File: config.mk
export PLATFORM = ihp-sg13g2
export DESIGN_NAME = mem_access_unit
export DESIGN_NICKNAME = d
export VERILOG_FILES = /design/src/rtl/mem_access_unit.sv
export SDC_FILE = /design/constraint.sdc
export NUM_CORES = 1
export LEC_CHECK = 0
export BUFFER_PORTS_ARGS = -buffer_cell sg13g2_buf_2
export CAP_MARGIN = 20
export CORE_ASPECT_RATIO = 1.2
export CORE_UTILIZATION = 40
export CTS_BUF_LIST = sg13g2_buf_4
export DETAILED_ROUTE_END_ITERATION = 6
export PLACE_DENSITY_LB_ADDON = 0.1
export SYNTH_ARGS = -nofsm -noshare
export SYNTH_HDL_FRONTEND = slang
export SYNTH_SLANG_ARGS = --single-unit
File: constraint.sdc
create_clock -name clk -period 3.8 [get_ports clk]
set_clock_uncertainty 0.15 [all_clocks]
set_input_delay 0.57 -clock clk [delete_from_list [all_inputs] [get_ports clk]]
set_output_delay 0.57 -clock clk [all_outputs]
set_load 0.02 [all_outputs]
File: src/rtl/mem_access_unit.sv
// Load/store initiator for data_mem; misaligned half/word accesses become sequential byte accesses.
// Latency: accept -> n access cycles -> 1-cycle response pulse; req_ready stays low until back in IDLE.
module mem_access_unit #(
  parameter int unsigned ALLOW_MISALIGNED = 1
) (
  input  logic        clk,
  input  logic        rst,
  input  logic        req_valid,
  output logic        req_ready,
  input  logic        req_we,
  input  logic [1:0]  req_size,
  input  logic        req_unsigned,
  input  logic [31:0] req_addr,
  input  logic [31:0] req_wdata,
  output logic        rsp_valid,
  output logic        rsp_err,
  output logic [31:0] rsp_rdata,
  output logic        MEMR,
  output logic        MEMW,
  output logic [3:0]  MEM_Ctrl,
  output logic [31:0] addr,
  output logic [31:0] dataW,
  input  logic [31:0] dataR
);

  localparam logic [3:0] CODE_LW  = 4'd2;
  localparam logic [3:0] CODE_LBU = 4'd3;
  localparam logic [3:0] CODE_LHU = 4'd4;
  localparam logic [3:0] CODE_SB  = 4'd5;

  typedef enum logic [1:0] {IDLE, ACCESS, RESP} state_t;

  state_t      state, state_nxt;
  logic        we_q, uns_q, split_q, err_q;
  logic [1:0]  size_q, idx_q, last_idx;
  logic [31:0] addr_q, wdata_q, asm_q, rdata_q;
  logic [31:0] asm_nxt, load_result;
  logic [3:0]  direct_code;
  logic [7:0]  wbyte;
  logic        accept, req_misaligned, req_illegal, last_access;

  assign accept         = req_valid && req_ready;
  assign req_misaligned = (req_size == 2'd1 && req_addr[0]) ||
                          (req_size == 2'd2 && req_addr[1:0] != 2'b00);
  assign req_illegal    = (req_size == 2'd3) || (req_misaligned && ALLOW_MISALIGNED == 0);

  assign last_idx    = split_q ? ((size_q == 2'd2) ? 2'd3 : 2'd1) : 2'd0;
  assign last_access = (idx_q == last_idx);
  assign wbyte       = wdata_q[{idx_q, 3'b000} +: 8];

  // Split loads gather bytes little-endian; the final byte is merged in before extension.
  always_comb begin
    asm_nxt = asm_q;
    asm_nxt[{idx_q, 3'b000} +: 8] = dataR[7:0];
  end

  always_comb begin
    load_result = dataR;
    if (split_q) begin
      if (size_q == 2'd1) begin
        load_result = uns_q ? {16'h0000, asm_nxt[15:0]} : {{16{asm_nxt[15]}}, asm_nxt[15:0]};
      end else begin
        load_result = asm_nxt;
      end
    end
  end

  always_comb begin
    direct_code = 4'd0;
    if (we_q) begin
      direct_code = CODE_SB + {2'b00, size_q};
    end else begin
      case (size_q)
        2'd0:    direct_code = uns_q ? CODE_LBU : 4'd0;
        2'd1:    direct_code = uns_q ? CODE_LHU : 4'd1;
        default: direct_code = CODE_LW;
      endcase
    end
  end

  always_comb begin
    state_nxt = state;
    req_ready = (state == IDLE) && !rst;
    rsp_valid = (state == RESP) && !rst;
    rsp_err   = (state == RESP) && !rst && err_q;
    rsp_rdata = rdata_q;
    MEMR      = 1'b0;
    MEMW      = 1'b0;
    MEM_Ctrl  = 4'd0;
    addr      = 32'h0;
    dataW     = 32'h0;
    case (state)
      IDLE: begin
        if (accept) state_nxt = req_illegal ? RESP : ACCESS;
      end
      ACCESS: begin
        MEMR     = !we_q && !rst;
        MEMW     = we_q && !rst;
        MEM_Ctrl = split_q ? (we_q ? CODE_SB : CODE_LBU) : direct_code;
        addr     = addr_q + {30'd0, idx_q};
        dataW    = split_q ? {24'h0, wbyte} : wdata_q;
        if (last_access) state_nxt = RESP;
      end
      RESP: state_nxt = IDLE;
      default: state_nxt = IDLE;
    endcase
  end

  always_ff @(posedge clk) begin
    if (rst) begin
      state   <= IDLE;
      we_q    <= 1'b0;
      uns_q   <= 1'b0;
      split_q <= 1'b0;
      err_q   <= 1'b0;
      size_q  <= 2'd0;
      idx_q   <= 2'd0;
      addr_q  <= 32'h0;
      wdata_q <= 32'h0;
      asm_q   <= 32'h0;
      rdata_q <= 32'h0;
    end else begin
      state <= state_nxt;
      case (state)
        IDLE: begin
          if (accept) begin
            we_q    <= req_we;
            uns_q   <= req_unsigned;
            size_q  <= req_size;
            addr_q  <= req_addr;
            wdata_q <= req_wdata;
            split_q <= req_misaligned;
            err_q   <= req_illegal;
            idx_q   <= 2'd0;
            asm_q   <= 32'h0;
            if (req_illegal) rdata_q <= 32'h0;
          end
        end
        ACCESS: begin
          idx_q <= idx_q + 2'd1;
          if (!we_q) asm_q <= asm_nxt;
          if (last_access) rdata_q <= we_q ? 32'h0 : load_result;
        end
        default: ;
      endcase
    end
  end

endmodule
# == After elaboration in Yosys (flattened, before gate mapping) ==
# Cells that the tools add are included.
# word_totals
register_bits,138
latchBits,0
ramBits,0
mem_bits_ro,0
input_bits,103
out_inout_bits,105
elab_cells,82
n_memories,0
# classes
n_addsub,4
multipliers,0
n_div,0
order_cmp,0
n_eq_ne,12
shift,3
muxes,32
bitwise,0
n_reduce_logical,20
# ops
cell,count
$mux 32,12
$pmux 32 s2,2
$add 32x2->32,1
$bwmux 32,1
$shift 8x7->32 const A,1
$shiftx 32x6->8,1
$shiftx 8x7->32,1
$mux 2,7
$mux 4,3
$eq 2x2->1 const B,4
$logic_and 1x1->1,8
$ne 2x2->1 const B,4
$pmux 2 s2,2
$neg 5->7,1
$eq 2x1->1 const B,3
$mux 3,2
$pmux 3 s2,1
$reduce_and 2->1,3
$add 3x2->4 const A,1
$logic_not 2->1,2
$reduce_and 4->1,1
$reduce_bool 2->1,2
$reduce_and 3->1,1
$add 2x1->2 const B,1
4 further kinds,6

# == Depth between registers and ports, before layout ==
# Gate-level depths: netlist (run 1).
# logic_depth
ltp_word,9
depth_mapped,9
ltp_nobuf,5

# == Least setup slack after synthesis (run 1) ==
# No wires, ideal clock.
# synth_timing
kind,reg-to-output
start,register addr_q[10]
end,output port addr[29]
t_arrival_ps,1114
t_required_ps,3080
path_slack_ps,1966
stages_incl_launch_ff,8
n_path_buf,2
cell_sequence,dfrbpq_1 -> buf_16 -> and3_2 -> and4_1 -> nand4_1 -> buf_1 -> or3_1 -> a21oi_1
# synth_via
elab_chain_len,2
# synth_lines
element,line,source
from (decl),36,"logic [31:0] addr_q, wdata_q, asm_q, rdata_q;"
from (signal assigned),130,addr_q <= req_addr;
$add 32x2->32,100,"addr = addr_q + {30'd0, idx_q};"
$mux 32,92,case (state)
to (decl),21,"output logic [31:0] addr,"
# No other way between the ends.

# == Final worst setup path (run 1) ==
# layout_timing
start,register addr_q[15]
end,output port addr[29]
# The elaborated chain is that of the path after synthesis.

==> impl_metrics.py, run 1 <==
metrics = {
    "worst_setup_path": {
        "end_kind": "primary output",
        "startpoint": "addr_q[15]",
        "worst-setup-path-type": "reg2out",
        "r2r_slack_ns": 1.81,
        "crit_required_ns": 3.08,
        "r2r-end": "rsp_rdata[25]",
        "crit_path_start_kind": "register",
        "cp_max_fo": 5,
        "cp_data_arrival_time_ns": 1.85,
        "reg2regPathDepth": 8,
        "r2r-start": "state[0]",
    },
    "global_route": {
        "grt_pass1_wl_um": 52100,
        "antenna_found_initial": 0,
        "first_global_vias": 7796,
        "track_usage_pct": 8.87,
        "grt-ovfl-total": 0,
        "grt_max_degree": 17,
    },
    "timing": {
        "post-route-period-util_pct": 67.7,
        "fin_crit_ns": 2.57,
        "setup_viol": 0,
        "slew_violations": 0,
        "setup_slack_ns": 1.23,
        "tightest_slew_ns": 0.583,
        "finalHoldViolCount": 0,
        "rsz0062_at_grt": "no",
        "fmax_ghz": 0.389,
        "final.setup.tns_ns": 0,
        "relSlewSlack_pct": 76.8,
        "drv_fanout": 1,
        "hold_ws_ns": 0.133,
    },
    "die": {
        "placeableCoreArea_um2": 35400,
        "die_area_um2": 50900,
        "die_x_um": 209,
        "fp.dieH_um": 244,
        "num_rows": 54,
        "initial_core_util_pct": 41.0,
        "nWellTaps": 0,
        "io_pins": 208,
    },
    "cells_and_area": {
        "area_growth_pct": 23.0,
        "post-route-util_pct": 50.5,
        "drive_above_1_share_pct": 20.2,
        "final_cell_area_um2": 17900,
        "instances_no_fill": 1332,
        "diodes": 0,
        "fill_cells": 2195,
        "num-nets-final": 1427,
    },
    "yosys": {
        "yosys-top-cells-area": "dfrbpq_1 47%, nand2_1 8.2%, mux2_1 6.0%, a21oi_1 5.4%, nor2_1 3.6%",
        "syn_inst": 933,
        "post_synth.cell_area_avg_um2": 15.6,
        "synthFlopType": "dfrbpq_1",
        "synth_cell_types": 35,
        "synth_area_um2": 14500,
        "synthTopCellsByCount": "165 x nand2_1, 138 x dfrbpq_1, 86 x a21oi_1",
        "yosys.area.top_type_share_pct": 46.6,
        "ys_warn_count": 1,
        "yosysSeqAreaShare_pct": 46.6,
        "yosysMostFrequentCell": "nand2_1",
        "ys_ff_latch": 138,
        "yosysTopAreaCell": "dfrbpq_1",
    },
    "cts": {
        "cts.sinks": 138,
        "clock_latency_ns": 0.39,
        "root_buffer": "buf_4",
        "cts.clk_slew.worst_paths_ns": 0.04,
        "post-cts-setup-buffers": 0,
        "cts_tree": "done",
        "cts.path.max_buffers": 3,
        "ctsHoldBuffers": 0,
        "ctsResizeCount": 0,
        "cts_buffers": 49,
        "cts.htree.levels": 5,
    },
    "min_path": {
        "hold_class": "reg2reg",
        "hold_depth": 2,
        "whs_endpoint": "asm_q[23]",
        "hp-start": "asm_q[23]",
    },
    "place": {
        "io_buffer_count": 207,
        "place_ws_ns": 1.62,
        "place_area_um2": 17100,
        "routabilityCongestion": 0.538,
        "dp.cells": 1273,
        "dp_hpwl_um": 27100,
    },
    "detailed_routing": {
        "ant_nets": 0,
        "wl_um": 33700,
        "vias": 7246,
        "drc": 0,
        "drtIter0Drc": 378,
        "wl_per_cell_um": 25.3,
        "viasPerCell": 5.44,
        "firstDrtPassIters": 4,
    },
    "power_and_ir_drop": {
        "switchingPower_mw": 0.640,
        "pwr-share-comb_pct": 10.5,
        "ir_worst_vdd_v": 0.00175,
        "power_mw": 3.31,
        "cellLeakagePower_nw": 1150,
        "power_density_nw_per_um2": 185,
        "swShare_pct": 19.3,
        "p_int_mw": 2.67,
        "p_clk_share_pct": 26.2,
        "seqPwrFrac_pct": 63.2,
    },
    "job": {
        "cap_violations": 0,
    },
    "outcome": {
        "violations": "fanout limit",
        "status": "finished with violations",
    },
}
-- layout make-up --
type	instances	area, um2	share of cell area [%]
clock buffer	49	711	3.98
tie	138	1000	5.61
inverter	38	207	1.16
clock inverter	10	54.4	0.305
timing repair buffer	288	2470	13.8
multi-input combinational	671	6660	37.3
sequential	138	6760	37.8
-- worst max-delay path, cell delays in order (launching register included) --
cell	delay, ns
dfrbpq_1	0.23
nand4_1	0.32
nor2_1	0.18
nand4_1	0.32
or3_1	0.22
a21oi_1	0.08
buf_2	0.11
-- how the worst max path moves through the flow --
stage / to / slack [ns]
after floorplan: addr[29] / 1.97
after global placement: addr[29] / 1.68
after detailed placement: wdata_q[30] / 1.62
after CTS: addr[29] / 1.20
after global routing: addr[29] / 1.0
final: addr[29] / 1.23
-- per-layer routing --
metal   vias to the layer above  wire (um)  track usage [%]
Metal5                        -          0                0
Metal2                     3260      18000             22.1
Metal4                        0        560                0
Metal3                       73      15200             14.3
Metal1                     3913          -                -
-- placed cells by master (no fill, tap or decap), drive strengths merged --
cell and instances:
nor3 35, o21ai 35, or2 2, nand3b 5, dfrbpq 138, xor2 9
buf 337, tiehi 138, nor2b 14, or3 4, mux2 48, nor2 76
nand3 14, and4 9, and3 6, and2 45, nand4 11, nand2b 8
a22oi 28, a21oi 88, inv 48, nand2 165, a221oi 16, xnor2 10
a21o 40, nor4 3
-- cells by family (layout without fill, tap and decap cells) --
| group | after synthesis | in the layout | share of synthesized area (%) |
|---|---|---|---|
| AOI/OAI and AO/OA | 207 | 207 | 15.0 |
| xor gates and xnor gates | 19 | 19 | 1.90 |
| buffers and inverters | 123 | 385 | 7.49 |
| DFF | 138 | 138 | 46.6 |
| muxes | 48 | 48 | 6.00 |
| other | 1 | 138 | 0.0500 |
| and+or+nand+nor | 397 | 397 | 23.0 |
-- power by group through the flow --
stage / Clock (mW) / Combinational [mW] / Sequential, mW
after floorplan: 0 / 0.232 / 2.11
after global placement: 0 / 0.349 / 2.11
after detailed placement: 0 / 0.350 / 2.12
after CTS: 0.888 / 0.352 / 2.09
after global routing: 0.970 / 0.394 / 2.10
final: 0.869 / 0.349 / 2.09
-- sequential cells by signal, indices dropped and copies added, names as in the netlist --
register / flops
rsp_rdata: 32
wdata_q: 32
uns_q: 1
err_q: 1
split_q: 1
we_q: 1
idx_q: 2
state: 2
asm_q: 32
size_q: 2
addr_q: 32
Power figures use the tool's default switching activity.
==> inputs of run 2 (changes only) <==
- ABC_AREA: not set -> 1
- clock period: 3.8 -> 2.66 ns (I/O delays scaled with it)
==> impl_metrics.py, run 2 <==
metrics = {
    "worst_setup_path": {
        "startpoint": "addr_q[0]",
        "crit_required_ns": 2.11,
        "crit_top_cell": "nor3_2",
        "r2r-start": "idx_q[1]",
        "cp_data_arrival_time_ns": 2.29,
        "path_delay_family": "simple AND/OR/NAND/NOR gates",
        "path_buf_inv": 5,
        "end_kind": "primary output",
        "worst-setup-path-type": "reg2out",
        "critPathMaxStageDelay_ns": 0.19,
        "path_cells": "nand2_2 > o21ai_1 > nand4_1 > buf_2 > nor3_2 > nand4_1 > buf_2 > nor3_2 > nand4_1 > buf_4 > nor3_2 > nand2_2 > buf_1 > nor2_2 > nor2_1 > nor3_2 > buf_2",
        "cp_max_fo": 4,
        "crit_path_start_kind": "register",
        "cp_slowest_cell": "dfrbpq_2",
    },
    "yosys": {
        "synthTopCellsByCount": "177 x o21ai_1, 152 x nand2_1, 138 x dfrbpq_1",
        "yosysTopAreaCell": "dfrbpq_1",
        "synthFlopType": "dfrbpq_1",
        "synth_simple_gate_area_share_pct": 23.6,
        "ys_warn_count": 1,
        "synth_cell_types": 26,
        "synth_area_um2": 13400,
        "yosys-top-cells-area": "dfrbpq_1 51%, o21ai_1 12%, nand2_1 8.3%, nor2_1 5.3%, nand3_1 4.8%",
        "yosysMostFrequentCell": "o21ai_1",
        "yosys.area.top_type_share_pct": 50.6,
        "synth-xor-area-share_pct": 0.217,
        "synth_comb_area_leader": "simple AND/OR/NAND/NOR gates",
        "yosysSeqAreaShare_pct": 50.6,
        "ys_ff_latch": 138,
        "synth_mux_area_share_pct": 0,
        "synth_compound_area_share_pct": 17.5,
        "post_synth.cell_area_avg_um2": 14.1,
        "syn_inst": 950,
    },
    "cts": {
        "cts.sinks": 138,
        "clock_latency_ns": 0.39,
        "root_buffer": "buf_4",
        "cts_tree": "done",
        "cts_buffers": 49,
        "cts.clk_slew.worst_paths_ns": 0.04,
        "cts.htree.levels": 5,
        "cts.path.max_buffers": 3,
    },
    "die": {
        "num_rows": 52,
        "initial_core_util_pct": 40.8,
        "fp.dieH_um": 235,
        "placeableCoreArea_um2": 32700,
        "io_pins": 208,
        "die_x_um": 202,
        "die_area_um2": 47500,
        "nWellTaps": 0,
    },
    "global_route": {
        "grt_pass1_wl_um": 51000,
        "track_usage_pct": 9.37,
        "first_global_vias": 7691,
        "antenna_found_initial": 0,
        "grt_max_degree": 17,
        "grt-ovfl-total": 0,
    },
    "timing": {
        "hold_ws_ns": 0.0345,
        "slew_violations": 0,
        "relSlewSlack_pct": 83.8,
        "finalHoldViolCount": 0,
        "fmax_ghz": 0.352,
        "final.setup.tns_ns": -1.71,
        "rsz0062_at_grt": "yes",
        "setup_viol": 13,
        "post-route-period-util_pct": 107,
        "tightest_slew_ns": 0.407,
        "drv_fanout": 1,
        "fin_crit_ns": 2.84,
        "setup_slack_ns": -0.180,
    },
    "cells_and_area": {
        "post-route-util_pct": 55.9,
        "drive_above_1_share_pct": 21.8,
        "final_cell_mix": "210 x buf_2, 177 x o21ai_1, 148 x nand2_1",
        "area_growth_pct": 36.9,
        "fill_cells": 1959,
        "num-nets-final": 1542,
        "diodes": 0,
        "instances_no_fill": 1447,
        "final_common_cell": "buf_2",
    },
    "detailed_routing": {
        "drc": 0,
        "ant_nets": 0,
        "firstDrtPassIters": 4,
        "wl_per_cell_um": 23.7,
        "drtIter0Drc": 357,
        "vias": 7484,
        "viasPerCell": 5.17,
        "wl_um": 34300,
    },
    "power_and_ir_drop": {
        "p_clk_share_pct": 26.6,
        "switchingPower_mw": 0.884,
        "swShare_pct": 18.9,
        "ir_worst_vdd_v": 0.00696,
        "cellLeakagePower_nw": 978,
        "p_int_mw": 3.78,
        "power_density_nw_per_um2": 255,
        "seqPwrFrac_pct": 63.7,
        "pwr-share-comb_pct": 9.7,
    },
    "place": {
        "dp_hpwl_um": 26800,
        "io_buffer_count": 207,
        "dp.cells": 1319,
        "routabilityCongestion": 0.576,
    },
    "outcome": {
        "status": "finished with violations",
        "violations": "fanout limit, setup timing",
    },
    "min_path": {
        "hold_class": "in2reg",
        "hp-start": "req_wdata[14]",
    },
    "job": {
        "cap_violations": 0,
    },
}
## run 2: area by class of cell
| type | count | area (um2) | share of cell area [%] |
|---|---|---|---|
| tie cells | 138 | 1000 | 5.47 |
| flip-flops and latches | 138 | 6770 | 37.0 |
| clock inverters | 10 | 54.4 | 0.297 |
| multi-input cells | 644 | 5690 | 31.1 |
| inverters | 107 | 593 | 3.24 |
| clock buffers | 49 | 711 | 3.89 |
| repair buffers | 361 | 3480 | 19.0 |
## run 2: final timing paths
check | depth (start not counted) | slack [ns] | to
setup / recovery | 17 | -0.18 | addr[26]
hold / removal | 3 | 0.03 | wdata_q[14]
hold reg to reg | 2 | 0.14 | rsp_rdata[7]
setup reg to reg | 12 | 0.68 | rsp_rdata[24]
## run 2: what timing repair did
action                                  4_1_cts  5_1_grt
hold endpoints to repair                      3       40
pin swaps                                    14       18
gates resized for setup                      14       35
hold buffers                                  3       40
gates cloned                                  0        0
setup buffers                                20       14
endpoints found under the setup margin       18       20
## run 2: logic make-up after synthesis
kind of cell,after synthesis
simple gates,392
compound gates,250
buf+inv,167
flops,138
xor+xnor,2
other cells,1
## run 2: layer usage
layer	routed length [um]	GRT usage [%]	up-vias
Metal3	15800	15.8	89
Metal4	607	0.0854	0
Metal2	17900	22.3	3316
Metal5	0	0	-
Metal1	-	-	4079
## run 2: tightest hold or removal path, stage by stage
cell and delay (ns):
buf_2 0.06, nand2_1 0.04, o21ai_1 0.04
## run 2: power by group through the flow
stage | Sequential, mW | Combinational (mW) | Clock [mW]
6_report | 2.97 | 0.454 | 1.24
4_1_cts | 2.97 | 0.411 | 1.27
5_1_grt | 2.98 | 0.509 | 1.36
3_3_place_gp | 3.00 | 0.401 | 0
2_1_floorplan | 2.99 | 0.243 | 0
3_5_place_dp | 3.00 | 0.403 | 0
## run 2: stage by stage
step | area [um2] | worst slack, ns | power (mW)
floorplan | 14400 | 0.137 | 3.24
global placement | 16400 | 0.0290 | 3.40
detailed placement | 16400 | -0.0694 | 3.41
CTS | 17400 | -0.224 | 4.65
global route | 18300 | -0.510 | 4.85
finish | 18300 | -0.180 | 4.67
==> inputs of run 3 (changes only) <==
--- a/constraint.sdc
+++ b/constraint.sdc
@@ -4,2 +4,2 @@
 set_output_delay 0.399 -clock clk [all_outputs]
-set_load 0.02 [all_outputs]
+set_load 0.05 [all_outputs]
==> impl_metrics.py, run 3 (synthesized netlist as in run 2, its figures left out) <==
metrics = {
    "cts": {
        "cts_tree": "done",
        "cts_buffers": 49,
        "cts.clk_slew.worst_paths_ns": 0.04,
        "clock_latency_ns": 0.39,
        "root_buffer": "buf_4",
        "cts.sinks": 138,
        "cts.path.max_buffers": 3,
        "cts.htree.levels": 5,
    },
    "global_route": {
        "grt-ovfl-total": 0,
        "antenna_found_initial": 0,
        "grt_pass1_wl_um": 52900,
        "first_global_vias": 7958,
        "track_usage_pct": 9.71,
        "grt_max_degree": 17,
    },
    "detailed_routing": {
        "vias": 7617,
        "wl_per_cell_um": 23.9,
        "wl_um": 34800,
        "ant_nets": 0,
        "drc": 0,
        "drtIter0Drc": 283,
        "wl_metal4_um": 754,
        "wl_metal3_um": 16000,
        "viasPerCell": 5.23,
        "firstDrtPassIters": 4,
        "wl_metal2_um": 18100,
    },
    "outcome": {
        "violations": "fanout limit, setup timing",
        "status": "finished with violations",
    },
    "timing": {
        "setup_slack_ns": -0.342,
        "fmax_ghz": 0.333,
        "setup_viol": 17,
        "drv_fanout": 1,
        "rsz0062_at_grt": "yes",
        "post-route-period-util_pct": 113,
        "tightest_slew_ns": 0.391,
        "relSlewSlack_pct": 84.4,
        "finalHoldViolCount": 0,
        "slew_violations": 0,
        "hold_ws_ns": 0.0323,
        "fin_crit_ns": 3.00,
    },
    "cells_and_area": {
        "post-route-util_pct": 56.9,
        "diodes": 0,
        "final_cell_area_um2": 18600,
        "final_common_cell": "buf_2",
        "area_growth_pct": 39.3,
        "seqCellArea_um2": 6770,
        "fill_cells": 1904,
        "drive_above_1_share_pct": 22.4,
        "final_cell_mix": "187 x buf_2, 177 x o21ai_1, 146 x nand2_1",
        "num-nets-final": 1552,
        "multi_input_area_um2": 5740,
    },
    "power_and_ir_drop": {
        "power_density_nw_per_um2": 253,
        "cellLeakagePower_nw": 971,
        "ir_worst_vdd_v": 0.0152,
    },
    "place": {
        "place_area_um2": 16400,
        "dp_hpwl_um": 26300,
        "io_buffer_count": 207,
        "routabilityCongestion": 0.555,
        "place_ws_ns": -0.0529,
    },
    "worst_setup_path": {
        "r2r-end": "rsp_rdata[28]",
        "crit_path_start_kind": "register",
        "cp_max_fo": 4,
        "reg2regPathDepth": 12,
        "cp_data_arrival_time_ns": 2.45,
        "r2r-start": "idx_q[1]",
        "r2r_slack_ns": 0.71,
        "startpoint": "addr_q[0]",
        "worst-setup-path-type": "reg2out",
        "crit_end": "addr[30]",
        "end_kind": "primary output",
        "crit_required_ns": 2.11,
    },
    "die": {
        "io_pins": 208,
        "placeableCoreArea_um2": 32700,
        "initial_core_util_pct": 40.8,
        "nWellTaps": 0,
        "die_area_um2": 47500,
        "fp.dieH_um": 235,
        "die_x_um": 202,
        "num_rows": 52,
    },
    "min_path": {
        "hold_class": "in2reg",
    },
    "job": {
        "cap_violations": 0,
    },
}
==> run 3: changes by cell type in the layout (fill, tap and decap cells not counted), moves of 3 or more <==
cell / previous run / this run
buf_1: 102 / 123
buf_2: 210 / 187
buf_4: 50 / 54
buf_8: 5 / 23
dlygate4sd3_1: 43 / 33
nor2_1: 86 / 83
nor2_2: 17 / 20
nor3_1: 19 / 15
nor3_2: 17 / 21
==> run 3: report_power, final <==
part,internal (mW),switching [mW]
Clock,0.683,0.569
Combinational,0.167,0.310
Sequential,2.93,0.0425
Total,3.78,0.921
==> run 3: critical path: stages, from the launching register on <==
cell	delay, ns
dfrbpq_2	0.19
nand2_2	0.05
o21ai_1	0.12
buf_1	0.10
nand4_1	0.12
buf_2	0.12
nor3_2	0.12
nand4_1	0.18
nor3_2	0.12
nand4_1	0.13
buf_2	0.12
nor3_2	0.13
nand2_2	0.11
nor2_2	0.10
inv_2	0.05
nor2_2	0.08
nor2_2	0.05
nor2_2	0.06
buf_8	0.10
==> run 3: area by class of cell <==
| class | instances | share of cell area [%] |
|---|---|---|
| tie cells | 138 | 5.38 |
| clock buffers | 49 | 3.82 |
| repair buffers | 371 | 20.1 |
| inverters | 107 | 3.19 |
| clock inverters | 10 | 0.292 |
| flip-flops and latches | 138 | 36.4 |
| multi-input cells | 644 | 30.9 |
==> run 3: metal layers <==
layer	GRT usage, %	share of wire, %
Metal5	0	0
Metal4	0.161	2.2
Metal3	16.0	46
Metal2	23.6	52
==> run 3: through the flow <==
| stage | setup TNS [ns] | std cells | total power, mW |
|---|---|---|---|
| detailed placement | -0.143 | 1319 | 3.43 |
| floorplan | -0.0704 | 1087 | 3.26 |
| finish | -4.39 | 1457 | 4.70 |
| global route | -8.01 | 1457 | 4.90 |
| CTS | -2.18 | 1442 | 4.70 |
| global placement | 0 | 1319 | 3.43 |
==> run 3: worst min-delay path by stage <==
| stage | to | slack [ns] | cells after the start | startpoint |
|---|---|---|---|---|
| 6_report | addr_q[21] | 0.03 | 3 | req_addr[21] |
| 5_1_grt | err_q | 0.00005 | 2 | rst |
| 4_1_cts | wdata_q[20] | 0.0005 | 3 | req_wdata[20] |
| 3_5_place_dp | wdata_q[7] | 0.13 | 2 | wdata_q[7] |
| 3_3_place_gp | wdata_q[2] | 0.13 | 2 | wdata_q[2] |
| 2_1_floorplan | wdata_q[0] | 0.12 | 2 | wdata_q[0] |
==> run 3: repair_timing <==
action | in CTS | in global routing
setup endpoints to repair | 16 | 25
cloned | 0 | 0
endpoints found under the hold margin | 9 | 24
setup buffers | 55 | 12
pin swaps | 12 | 15
hold buffers | 9 | 24
gates resized for setup | 55 | 44
